$ cat config.mk
export PLATFORM = ihp-sg13g2
export DESIGN_NAME = wbck_arbiter
export DESIGN_NICKNAME = d
export VERILOG_FILES = /design/src/rtl/wbck_arbiter.sv
export SDC_FILE = /design/constraint.sdc
export NUM_CORES = 1
export LEC_CHECK = 0
export BUFFER_PORTS_ARGS = -buffer_cell sg13g2_buf_4
export CAP_MARGIN = 20
export CORE_MARGIN = 20
export CORE_UTILIZATION = 40
export CTS_CLUSTER_SIZE = 4
export DETAILED_ROUTE_END_ITERATION = 8
export HOLD_SLACK_MARGIN = 0.03
export PLACE_DENSITY = 0.75
export SLEW_MARGIN = 0
export SYNTH_ARGS = -nofsm -noshare
export SYNTH_HDL_FRONTEND = slang
export SYNTH_SLANG_ARGS = --single-unit
$ cat constraint.sdc
create_clock -name clk -period 2.5 [get_ports clk]
set_clock_uncertainty 0.2 [all_clocks]
set_input_delay 0.25 -clock clk [delete_from_list [all_inputs] [get_ports clk]]
set_output_delay 0.25 -clock clk [all_outputs]
set_load 0.02 [all_outputs]
$ cat src/rtl/wbck_arbiter.sv
// Write-back arbiter: grants one of LSU/MDU/ALU per cycle onto the registered
// register-file write port. Define WBCK_STARVE_EN to build the starvation guard.
module wbck_arbiter #(
  parameter int XLEN       = 32,
  parameter int STARVE_LIM = 7
) (
  input  logic            clk,
  input  logic            rst_n,
  input  logic            alu_valid,
  output logic            alu_ready,
  input  logic [4:0]      alu_rd,
  input  logic [XLEN-1:0] alu_data,
  input  logic            lsu_valid,
  output logic            lsu_ready,
  input  logic [4:0]      lsu_rd,
  input  logic [XLEN-1:0] lsu_data,
  input  logic            mdu_valid,
  output logic            mdu_ready,
  input  logic [4:0]      mdu_rd,
  input  logic [XLEN-1:0] mdu_data,
  output logic            rf_wen,
  output logic [4:0]      rf_waddr,
  output logic [XLEN-1:0] rf_wdata
);

  // Channel order doubles as base priority: bit 0 (LSU) is highest.
  localparam int NCH = 3;

  logic [NCH-1:0]  valid_s;
  logic [NCH-1:0]  urgent_s;
  logic [NCH-1:0]  cand_s;
  logic [NCH-1:0]  grant_s;
  logic            xfer_s;
  logic [4:0]      win_rd_s;
  logic [XLEN-1:0] win_data_s;

  logic            rf_wen_d;
  logic            rf_wen_q;
  logic [4:0]      rf_waddr_d;
  logic [4:0]      rf_waddr_q;
  logic [XLEN-1:0] rf_wdata_d;
  logic [XLEN-1:0] rf_wdata_q;

  // One-hot of the lowest-index set bit, i.e. the highest base priority.
  function automatic logic [2:0] pick_first(input logic [2:0] req);
    logic [2:0] res;
    res = 3'b000;
    if (req[0]) begin
      res = 3'b001;
    end else if (req[1]) begin
      res = 3'b010;
    end else if (req[2]) begin
      res = 3'b100;
    end else begin
      res = 3'b000;
    end
    return res;
  endfunction

  assign valid_s = {alu_valid, mdu_valid, lsu_valid};

`ifdef WBCK_STARVE_EN
  localparam logic [2:0] LIM = 3'(STARVE_LIM);

  logic [2:0] wait_q [NCH];
  logic [2:0] wait_d [NCH];

  // Wait counters: count denied cycles, saturate, clear on grant or idle.
  always_comb begin
    for (int i = 0; i < NCH; i++) begin
      urgent_s[i] = (wait_q[i] == LIM);
      if (!valid_s[i] || grant_s[i]) begin
        wait_d[i] = 3'd0;
      end else if (wait_q[i] < LIM) begin
        wait_d[i] = wait_q[i] + 3'd1;
      end else begin
        wait_d[i] = wait_q[i];
      end
    end
  end

  // Wait counter registers.
  always_ff @(posedge clk or negedge rst_n) begin
    if (!rst_n) begin
      for (int i = 0; i < NCH; i++) begin
        wait_q[i] <= 3'd0;
      end
    end else begin
      for (int i = 0; i < NCH; i++) begin
        wait_q[i] <= wait_d[i];
      end
    end
  end
`else
  assign urgent_s = 3'b000;
`endif

  // Arbitration: urgent requesters first, then base priority; nothing in reset.
  always_comb begin
    cand_s  = valid_s;
    grant_s = 3'b000;
    if ((valid_s & urgent_s) != 3'b000) begin
      cand_s = valid_s & urgent_s;
    end else begin
      cand_s = valid_s;
    end
    if (rst_n) begin
      grant_s = pick_first(cand_s);
    end else begin
      grant_s = 3'b000;
    end
  end

  assign lsu_ready = grant_s[0];
  assign mdu_ready = grant_s[1];
  assign alu_ready = grant_s[2];

  // Winner payload mux.
  always_comb begin
    xfer_s     = 1'b0;
    win_rd_s   = 5'd0;
    win_data_s = {XLEN{1'b0}};
    case (grant_s)
      3'b001: begin
        xfer_s     = 1'b1;
        win_rd_s   = lsu_rd;
        win_data_s = lsu_data;
      end
      3'b010: begin
        xfer_s     = 1'b1;
        win_rd_s   = mdu_rd;
        win_data_s = mdu_data;
      end
      3'b100: begin
        xfer_s     = 1'b1;
        win_rd_s   = alu_rd;
        win_data_s = alu_data;
      end
      default: begin
        xfer_s     = 1'b0;
        win_rd_s   = 5'd0;
        win_data_s = {XLEN{1'b0}};
      end
    endcase
  end

  // Write-port next state: x0 writes are consumed but leave address/data held.
  always_comb begin
    rf_wen_d   = 1'b0;
    rf_waddr_d = rf_waddr_q;
    rf_wdata_d = rf_wdata_q;
    if (xfer_s && (win_rd_s != 5'd0)) begin
      rf_wen_d   = 1'b1;
      rf_waddr_d = win_rd_s;
      rf_wdata_d = win_data_s;
    end else begin
      rf_wen_d   = 1'b0;
      rf_waddr_d = rf_waddr_q;
      rf_wdata_d = rf_wdata_q;
    end
  end

  // Write-port registers.
  always_ff @(posedge clk or negedge rst_n) begin
    if (!rst_n) begin
      rf_wen_q   <= 1'b0;
      rf_waddr_q <= 5'd0;
      rf_wdata_q <= {XLEN{1'b0}};
    end else begin
      rf_wen_q   <= rf_wen_d;
      rf_waddr_q <= rf_waddr_d;
      rf_wdata_q <= rf_wdata_d;
    end
  end

  assign rf_wen   = rf_wen_q;
  assign rf_waddr = rf_waddr_q;
  assign rf_wdata = rf_wdata_q;

endmodule
**After elaboration in Yosys (flattened, before gate mapping)**

Cells that the tools add are included.

- Output and inout port bits: 41
- Bits in registers: 38
- Input port bits: 116

- Mux-type cells: 8
- Reductions and logical operators: 3
- Eq/ne operators: 3

Operators with widths:

| kind | number |
|---|---|
| $pmux 32 s3 | 1 |
| $pmux 5 s3 | 1 |
| $mux 3 | 4 |
| $reduce_bool 5->1 | 1 |
| $eq 3x1->1 const B | 1 |
| $eq 3x2->1 const B | 1 |
| $eq 3x3->1 const B | 1 |
| $reduce_or 3->1 | 1 |
| $mux 1 | 2 |
| $logic_and 1x1->1 | 1 |

**Depth between registers and ports, before layout**

Gate-level depths: netlist of the first run.

- Depth after elaboration: 9
- Mapped depth: 8
- Mapped depth without buffers: 5

**Worst setup path after synthesis of the first run**

Ideal clock, no wire load.

- Kind: input-to-reg
- Start point: input lsu_valid
- End point: register rf_wdata_q[17], in the netlist rf_wdata[17]
- Stages on the path: 8
- Data arrival time: 1.071 ns
- Buffers on the path: 3
- Slack: 1.111 ns
- Setup time: 0.118 ns
- Cell sequence: nand2b_2 nor2_1 buf_4 a221oi_1 nand4_1 buf_4 buf_8 mux2_1

- Cells in the longest elaborated chain, start to end: 6

RTL lines:

| what | line | text |
|---|---|---|
| start, declared | 13 | `input logic lsu_valid,` |
| $mux 3 * | 48 | `if (req[0]) begin` |
| $mux 3 * | 107 | `if (rst_n) begin` |
| $eq 3x3->1, or another cell as far along | 123 | `case (grant_s)` |
| $pmux 5 s3 / $reduce_or 3->1 (equally long branches) | - |  |
| $reduce_bool 5->1 / $mux 1 (equally long branches) | 152, 123 |  |
| $logic_and 1x1->1 | 152 | `if (xfer_s && (win_rd_s != 5'd0)) begin` |
| end signal, assigned | 168 | `rf_wdata_q <= {XLEN{1'b0}};` |
| end signal, assigned | 172 | `rf_wdata_q <= rf_wdata_d;` |
| end, declared | 42 | `logic [XLEN-1:0] rf_wdata_q;` |

Every way passes the cells marked *; elsewhere a longest branch is shown, timed or not.
A chain may end at the register's enable or synchronous reset.

**Worst setup path in the final report of the first run**

- Start point: input rst_n
- End point: register rf_wdata_q[0], in the netlist rf_wdata[0]

- Cells in the longest elaborated chain, start to end: 5

RTL lines:

| what | line | text |
|---|---|---|
| start, declared | 8 | `input logic rst_n,` |
| $mux 3 * | 107 |  |
| $eq 3x3->1, or another cell as far along | 123 |  |
| $pmux 5 s3 / $reduce_or 3->1 (equally long branches) | - |  |
| $reduce_bool 5->1 / $mux 1 (equally long branches) | 152, 123 |  |
| $logic_and 1x1->1 | 152 |  |

Marked as above.

==> flow_summary_export.csv, run 1 <==
group,metric,value,unit
outcome,status,"finished, final reports clean",
timing,whs,0.0531,ns
clock_tree,clk_pin_slew_worst_paths,0.04,ns
floorplan,ioPinCount,157,
placement,gp_congestion,0.608,
timing,finalCriticalPeriod,2.05,ns
power_and_ir_drop,internal_power,1.29,mW
clock_tree,ctsHoldBuffers,2,
placement,place.port_buffers,156,
timing,relSlewSlack,86.1,%
critical_path,cp_data_required_time,2.40,ns
clock_tree,clockRootBuffer,"buf_4",
timing,drv_slew,0,
timing,drv_fanout,0,
route,first_iter_violations,113,
timing,hold_viol,0,
finish,multi_input_area,1720,sq um
placement,place_inst,388,
finish,fill_cells,472,
timing,setup_viol,0,
route,wl,11.8,mm
clock_tree,clockBufferDepth,2,
route,via_per_inst,5.48,
finish,antenna_cells,0,
floorplan,taps,0,
critical_path,critPathMaxFanout,8,
placement,dpl_cell_area,6070,sq um
power_and_ir_drop,p_sw_share,19.9,%
power_and_ir_drop,ir_drop,0.00206,V
route,drcViolationCount,0,
critical_path,rrSetupSlack,1.84,ns
clock_tree,clock-sinks,38,
timing,setup_tns,0,ns
floorplan,rows,25,
job,max_cap_violations,0,
timing,max_slew.worst_pin.slew,0.348,ns
power_and_ir_drop,powerDensity,258,nW/um^2
route,antenna_left,0,
min_path,hold_class,"input port to register",
global_routing,grt_pass1_wl,17.6,mm
logic_synthesis,syn_inst,222,
global_routing,overflow,0,
critical_path,cp_slowest_cell,"dlygate4sd3_1",
clock_tree,cts_setup_buffers,0,
finish,layout-drive-gt1-share,41.4,%
logic_synthesis,ys_ff_latch,38,
floorplan,dieWidth,137,um
power_and_ir_drop,pwr-share-seq,58.9,%
finish,nets,517,
route,dr.pass1.iters,4,
logic_synthesis,yosysWarnings,1,
critical_path,cp_cell_sequence,"dlygate4sd3_1, buf_4, buf_1, nand3_1, o21ai_1, nor2_1, nand4_1, buf_1, mux2_1",
finish,mostFrequentLayoutCell,"buf_4",
critical_path,worstPathArrival,1.96,ns
critical_path,cp_slowest_stage_delay,0.38,ns
timing,rsz0062_at_grt,"false",
finish,syn2layout_area_growth,64.4,%
finish,fin_cells,401,
power_and_ir_drop,p_clk_share,16.6,%
floorplan,start_util,41.4,%
timing,finalCritPeriodShare,82.1,%
floorplan,fp.dieH,137,um
floorplan,fp.dieArea,18900,sq um
clock_tree,htree_levels,3,
clock_tree,cts_made_buffers,9,
placement,post-place-ws,0.597,ns
global_routing,grt_pass1_vias,2298,
critical_path,crit_path_frequent_cell,"buf_1",
critical_path,crit_path_end_kind,"register",
logic_synthesis,seq_area_frac_synth,49.0,%
logic_synthesis,synth_nets,338,
power_and_ir_drop,p_switching,0.321,mW
finish,fin_area,6240,sq um
logic_synthesis,synth_area,3800,sq um
global_routing,grt_max_degree,9,
floorplan,core_area,9160,sq um
logic_synthesis,yosysUniqueCellTypes,21,
finish,utilization,68.1,%
power_and_ir_drop,finalPower,1.61,mW
clock_tree,cts_tree,"built",
route,vias,2199,
timing,setup_ws,0.448,ns
finish,most-common-layout-cells,"buf_4 (165), nand2_1 (67), dfrbpq_1 (38)",
power_and_ir_drop,p_leak,236,nW
critical_path,critPathKind,"input port to register",
critical_path,start_kind,"input port",
power_and_ir_drop,pwr-share-comb,24.6,%
finish,regArea,1860,sq um
global_routing,grt_usage,8.68,%
timing,fmax,487,MHz
global_routing,antenna_found_initial,0,
clock_tree,clk_latency,0.22,ns
placement,hpwlAfterDp,10.5,mm
clock_tree,cts.repair.resized,0,
logic_synthesis,avgSynthCellArea,17.1,sq um
route,wire_per_inst,29.5,um
flip-flops by register name, summed over array words and instances, names as in the netlist:
signal    cells
rf_wdata     32
rf_waddr      5
rf_wen        1
worst paths after layout:
check / start / to / cells after the start
worst max-delay path: rst_n / rf_wdata[0] / 9
max in group asynchronous: rst_n / rf_waddr[4] / 5
worst min register to register: rf_waddr[3] / rf_waddr[3] / 2
worst min-delay path: mdu_rd[4] / rf_waddr[4] / 3
min in group asynchronous: rst_n / rf_wdata[16] / 2
worst max register to register: rf_waddr[2] / rf_waddr[2] / 2
critical path, delay by kind of cell:
family / cells / cell delay, ns
and+or+nand+nor: 3 / 0.51
buffers and inverters: 4 / 0.94
muxes: 1 / 0.17
AOI/OAI and AO/OA: 1 / 0.08
power by group through the flow:
stage	Combinational (mW)	Sequential (mW)	Clock, mW
2_1_floorplan	0.128	0.997	0
3_3_place_gp	0.391	0.959	0
3_5_place_dp	0.399	0.958	0
4_1_cts	0.402	0.950	0.275
5_1_grt	0.424	0.955	0.298
6_report	0.396	0.949	0.267
logic make-up (layout without fill, tap and decap cells):
| kind of cell | after synthesis | count (layout) | synth area share [%] |
|---|---|---|---|
| AO/OA/AOI/OAI | 45 | 45 | 12.7 |
| buffers and inverters | 22 | 201 | 5.69 |
| flip-flops | 38 | 38 | 49.0 |
| multiplexers | 32 | 32 | 15.3 |
| AND/OR/NAND/NOR | 85 | 85 | 17.3 |
metal layers:
metal	global-route usage, %	wire (um)	up-vias	share of wire (%)
Metal5	0	0	-	0
Metal1	-	-	1168	-
Metal3	13.4	5270	50	44
Metal2	22.1	6080	981	51
Metal4	0.368	495	0	4.2
synth_stat cells:
cell | count | area [sq um]
dfrbpq_1 | 38 | 1860
o21ai_1 | 7 | 63.5
nand4_1 | 2 | 21.8
buf_1 | 9 | 65.3
buf_4 | 2 | 29.0
buf_2 | 2 | 18.1
inv_1 | 6 | 32.7
a221oi_1 | 3 | 43.5
nand3b_1 | 1 | 12.7
a21oi_1 | 2 | 18.1
a22oi_1 | 33 | 358
or2_1 | 2 | 18.1
nand2_1 | 67 | 486
nand2b_2 | 1 | 14.5
nand2b_1 | 1 | 9.07
and2_1 | 4 | 36.3
buf_8 | 3 | 70.8
nor2_1 | 4 | 29.0
nor3_1 | 1 | 9.07
nand3_1 | 2 | 18.1
mux2_1 | 32 | 581
area by class of cell:
type	instances	share of cell area (%)
Inverter	6	0.523
Timing Repair Buffer	184	39.8
Sequential cell	38	29.8
Clock inverter	2	0.174
Clock buffer	9	2.09
Multi-Input combinational cell	162	27.6
No activity file was read; power rests on OpenSTA's default activity.
==> run 2: changes to the inputs <==
--- a/config.mk
+++ b/config.mk
@@ -12,7 +12,7 @@
 export CTS_CLUSTER_SIZE = 4
 export DETAILED_ROUTE_END_ITERATION = 8
 export HOLD_SLACK_MARGIN = 0.03
-export PLACE_DENSITY = 0.75
+export PLACE_DENSITY = 0.78
 export SLEW_MARGIN = 0
 export SYNTH_ARGS = -nofsm -noshare
 export SYNTH_HDL_FRONTEND = slang
==> constraint.sdc (replaced) <==
create_clock -name clk -period 1.84 [get_ports clk]
set_clock_uncertainty 0.2 [all_clocks]
set_input_delay 0.184 -clock clk [delete_from_list [all_inputs] [get_ports clk]]
set_output_delay 0.184 -clock clk [all_outputs]
set_load 0.02 [all_outputs]
==> run 2 against run 1 <==
Design area grew 4.9%. First-iteration DRC count down 21%. Global-route usage is 0.11 points higher. Critical path depth decreased by 1. Via count increased by 3.1%. Sequential cell count unchanged. Sequential share of layout area fell by 1.4 points. Setup slack lost 0.27 ns.
==> flow_summary_export.csv, run 2 (same netlist as run 1, synthesis figures left out) <==
group,metric,value,unit
outcome,status,"finished, final reports clean",
clock_tree,clk_pin_slew_worst_paths,0.04,ns
finish,nets,538,
power_and_ir_drop,p_leak,231,nW
finish,fin_area,6540,sq um
timing,setup_viol,0,
route,dr.pass1.iters,4,
timing,rsz0062_at_grt,"false",
clock_tree,clk_latency,0.22,ns
global_routing,grt_pass1_wl,18.0,mm
floorplan,start_util,41.4,%
critical_path,critPathKind,"input port to register",
floorplan,ioPinCount,157,
global_routing,grt_pass1_vias,2413,
placement,hpwlAfterDp,10.4,mm
placement,dpl_cell_area,6110,sq um
timing,finalCriticalPeriod,1.66,ns
timing,fmax,601,MHz
finish,syn2layout_area_growth,72.3,%
clock_tree,clockBufferDepth,2,
clock_tree,htree_levels,3,
floorplan,rows,25,
critical_path,worstPathArrival,1.57,ns
critical_path,start_kind,"input port",
critical_path,cp_data_required_time,1.74,ns
route,antenna_left,0,
route,vias,2268,
global_routing,grt_usage,8.79,%
timing,whs,0.0351,ns
floorplan,fp.dieArea,18900,sq um
timing,drv_fanout,0,
clock_tree,clockRootBuffer,"buf_4",
clock_tree,cts.repair.resized,0,
route,first_iter_violations,89,
timing,relSlewSlack,90.0,%
global_routing,overflow,0,
critical_path,critPathMaxFanout,8,
timing,drv_slew,0,
job,max_cap_violations,0,
floorplan,fp.dieH,137,um
finish,most-common-layout-cells,"buf_4 (165), nand2_1 (67), dfrbpq_1 (38)",
placement,place.port_buffers,156,
clock_tree,cts_setup_buffers,0,
route,wire_per_inst,28.8,um
finish,antenna_cells,0,
timing,hold_viol,0,
finish,largest_reg_flops,32,
global_routing,grt_max_degree,9,
timing,setup_tns,0,ns
min_path,hold_class,"input port to register",
placement,gp_congestion,0.582,
timing,finalCritPeriodShare,90.4,%
power_and_ir_drop,ir_drop,0.00340,V
clock_tree,clock-sinks,38,
finish,layout-drive-gt1-share,40.0,%
floorplan,dieWidth,137,um
route,via_per_inst,5.37,
clock_tree,cts_made_buffers,9,
critical_path,crit_path_end_kind,"register",
floorplan,core_area,9160,sq um
power_and_ir_drop,finalPower,2.22,mW
finish,utilization,71.4,%
power_and_ir_drop,powerDensity,339,nW/um^2
route,wl,12.2,mm
finish,mostFrequentLayoutCell,"buf_4",
clock_tree,cts_tree,"built",
timing,max_slew.worst_pin.slew,0.250,ns
clock_tree,ctsHoldBuffers,15,
floorplan,taps,0,
global_routing,antenna_found_initial,0,
route,drcViolationCount,0,
-- run 2: cell count changes in the layout (fill, tap and decap cells not counted), sizes merged --
| cell | before | now |
|---|---|---|
| buf | 191 | 196 |
| dlygate4sd3 | 2 | 18 |
-- run 2: metrics by stage --
step | std cells | worst slack [ns]
detailed placement | 393 | 0.190
finish | 422 | 0.176
global placement | 393 | 0.240
CTS | 419 | 0.195
floorplan | 222 | 0.517
global route | 422 | 0.134
-- run 2: where the power goes --
group | internal (mW) | switching, mW
sequential | 1.25 | 0.0374
clock | 0.182 | 0.183
combinational | 0.343 | 0.221
-- run 2: path summary, 6_finish.rpt --
check	start	to	slack [ns]	depth (start not counted)
worst max register to register	rf_waddr[2]	rf_waddr[2]	1.18	2
max in group asynchronous	rst_n	rf_wdata[6]	0.60	5
min in group asynchronous	rst_n	rf_wdata[21]	0.09	2
worst min-delay path	lsu_data[18]	rf_wdata[18]	0.04	4
worst max-delay path	alu_rd[1]	rf_wdata[15]	0.18	8
worst min register to register	rf_waddr[1]	rf_waddr[1]	0.11	2
-- run 2: cell type report --
class	count	area, sq um
Timing Repair Buffer	205	2790
Clock inverter	2	10.9
Clock buffer	9	131
Fill cell	416	2620
Inverter	6	32.7
Multi-Input combinational cell	162	1720
Sequential cell	38	1860
-- run 2: critical path, stage by stage --
cell and delay (ns):
dlygate4sd3_1 0.37, buf_4 0.09, or2_1 0.10, a22oi_1 0.11, nand4_1 0.16, buf_2 0.16, buf_1 0.21, mux2_1 0.18
-- run 2: per-layer routing --
metal / GRT usage [%] / vias up / wire [um]
Metal2: 23.8 / 1018 / 6960
Metal1: - / 1214 / -
Metal5: 0 / - / 0
Metal3: 12.8 / 36 / 5020
Metal4: 0 / 0 / 168
==> run 3: changes to the inputs <==
--- a/config.mk
+++ b/config.mk
@@ -13,6 +13,7 @@
 export DETAILED_ROUTE_END_ITERATION = 8
 export HOLD_SLACK_MARGIN = 0.03
 export PLACE_DENSITY = 0.78
+export RECOVER_POWER = 100
 export SLEW_MARGIN = 0
 export SYNTH_ARGS = -nofsm -noshare
 export SYNTH_HDL_FRONTEND = slang
==> run 3 against run 2 <==
Setup slack lost 0.039 ns. Combinational power shrank 12%. Clock power is essentially flat. Count of clock-buffer cells in the layout is the same. Sequential cell count is the same. Critical path type unchanged.
==> flow_summary_export.csv, run 3 (same netlist as run 1, synthesis figures left out) <==
group,metric,value,unit
timing,setup_viol,0,
job,max_cap_violations,0,
timing,finalCritPeriodShare,92.5,%
finish,fill_cells,456,
power_and_ir_drop,ir_drop,0.00469,V
timing,whs,0.0345,ns
critical_path,critPathKind,"input port to register",
route,drcViolationCount,0,
min_path,hold_class,"input port to register",
power_and_ir_drop,p_sw_share,20.4,%
global_routing,grt_pass1_wl,18.0,mm
finish,largest_reg_flops,32,
global_routing,grt_max_degree,9,
route,wl,12.2,mm
route,dr.pass1.iters,4,
clock_tree,clockRootBuffer,"buf_4",
finish,antenna_cells,0,
clock_tree,cts_made_buffers,9,
clock_tree,clk_latency,0.22,ns
timing,rsz0062_at_grt,"false",
route,wire_per_inst,28.8,um
critical_path,path_delay_family,"buffers and inverters",
placement,place.port_buffers,156,
critical_path,worstPathArrival,1.61,ns
timing,drv_slew,0,
clock_tree,clk_pin_slew_worst_paths,0.04,ns
power_and_ir_drop,p_switching,0.439,mW
critical_path,cp_cell_sequence,"dlygate4sd3_1, buf_4, or2_1, a22oi_1, nand4_1, buf_1, buf_1, mux2_1",
clock_tree,cts_setup_buffers,0,
critical_path,critPathMaxFanout,8,
floorplan,dieWidth,137,um
floorplan,fp.dieH,137,um
global_routing,overflow,0,
floorplan,ioPinCount,157,
critical_path,path_buf_inv,4,
power_and_ir_drop,p_clk_share,17.2,%
placement,hpwlAfterDp,10.4,mm
global_routing,grt_pass1_vias,2413,
finish,multi_input_area,1720,sq um
finish,nets,538,
critical_path,cp_slowest_stage_delay,0.37,ns
route,first_iter_violations,100,
critical_path,cp_slowest_cell,"dlygate4sd3_1",
finish,fin_area,6230,sq um
timing,finalCriticalPeriod,1.70,ns
placement,gp_congestion,0.582,
global_routing,grt_usage,8.79,%
power_and_ir_drop,internal_power,1.71,mW
timing,hold_viol,0,
finish,mostFrequentLayoutCell,"buf_4",
floorplan,core_area,9160,sq um
route,antenna_left,0,
placement,post-place-ws,0.190,ns
finish,layout-drive-gt1-share,29.4,%
route,vias,2279,
route,via_per_inst,5.40,
floorplan,taps,0,
timing,fmax,587,MHz
timing,drv_fanout,0,
clock_tree,cts.repair.resized,0,
timing,relSlewSlack,90.0,%
timing,max_slew.worst_pin.slew,0.251,ns
timing,setup_ws,0.137,ns
critical_path,crit_path_end_kind,"register",
critical_path,crit_path_frequent_cell,"buf_1",
floorplan,fp.dieArea,18900,sq um
global_routing,antenna_found_initial,0,
floorplan,start_util,41.4,%
placement,dpl_cell_area,6110,sq um
critical_path,start_kind,"input port",
power_and_ir_drop,pwr-share-comb,23.0,%
critical_path,cp_data_required_time,1.75,ns
finish,most-common-layout-cells,"buf_4 (123), buf_1 (73), nand2_1 (67)",
floorplan,rows,25,
timing,setup_tns,0,ns
power_and_ir_drop,finalPower,2.15,mW
clock_tree,clock-sinks,38,
power_and_ir_drop,p_leak,238,nW
finish,regArea,1860,sq um
finish,syn2layout_area_growth,64.2,%
power_and_ir_drop,pwr-share-seq,59.8,%
clock_tree,cts_tree,"built",
critical_path,rrSetupSlack,1.19,ns
outcome,status,"finished, final reports clean",
clock_tree,clockBufferDepth,2,
clock_tree,htree_levels,3,
power_and_ir_drop,powerDensity,344,nW/um^2
[run 3: cell types whose count changed in the layout (fill, tap and decap cells not counted)]
cell / before / now
buf_2: 3 / 0
buf_4: 165 / 123
buf_1: 28 / 73
[run 3: per-layer routing]
layer,share of wire [%],track usage (%),wire length (um),up-vias
Metal5,0,0,0,-
Metal2,57,23.8,6990,1033
Metal4,1.1,0,137,0
Metal3,41,12.8,5030,34
Metal1,-,-,-,1212
[run 3: tightest hold or removal path: stages]
cell,delay (ns)
buf_4,0.06
nand2_1,0.03
nand2_1,0.05
mux2_1,0.11
[run 3: final timing paths]
kind,from,end,cells past startpoint
setup / recovery,alu_rd[1],rf_wdata[14],8
hold / removal,lsu_data[3],rf_wdata[3],4
setup reg to reg,rf_waddr[2],rf_waddr[2],2
hold reg to reg,rf_waddr[4],rf_waddr[4],2
max in group asynchronous,rst_n,rf_wdata[6],5
min in group asynchronous,rst_n,rf_wdata[22],2
[run 3: repair_timing]
item	in CTS	in global routing
hold buffers	15	3
endpoints found under the setup margin	0	0
endpoints found under the hold margin	12	3
[run 3: area by class of cell]
class	instances	share of cell area, %
clock inverter	2	0.175
multi-input combinational	162	27.6
timing repair buffer	205	39.8
inverter	6	0.524
clock buffer	9	2.10
sequential	38	29.9
[run 3: through the flow]
| stage | util, % | cells |
|---|---|---|
| 6_report | 68.0 | 422 |
| 5_1_grt | 68.0 | 422 |
| 4_1_cts | 70.9 | 419 |
| 3_5_place_dp | 66.7 | 393 |
| 3_3_place_gp | 66.7 | 393 |
| 2_1_floorplan | - | 222 |
[run 3: power by group through the flow]
| stage | sequential (mW) | clock, mW | combinational (mW) |
|---|---|---|---|
| finish | 1.28 | 0.369 | 0.494 |
| global route | 1.29 | 0.405 | 0.531 |
| CTS | 1.29 | 0.373 | 0.565 |
| detailed placement | 1.30 | 0 | 0.542 |
| global placement | 1.30 | 0 | 0.532 |
| floorplan | 1.35 | 0 | 0.173 |
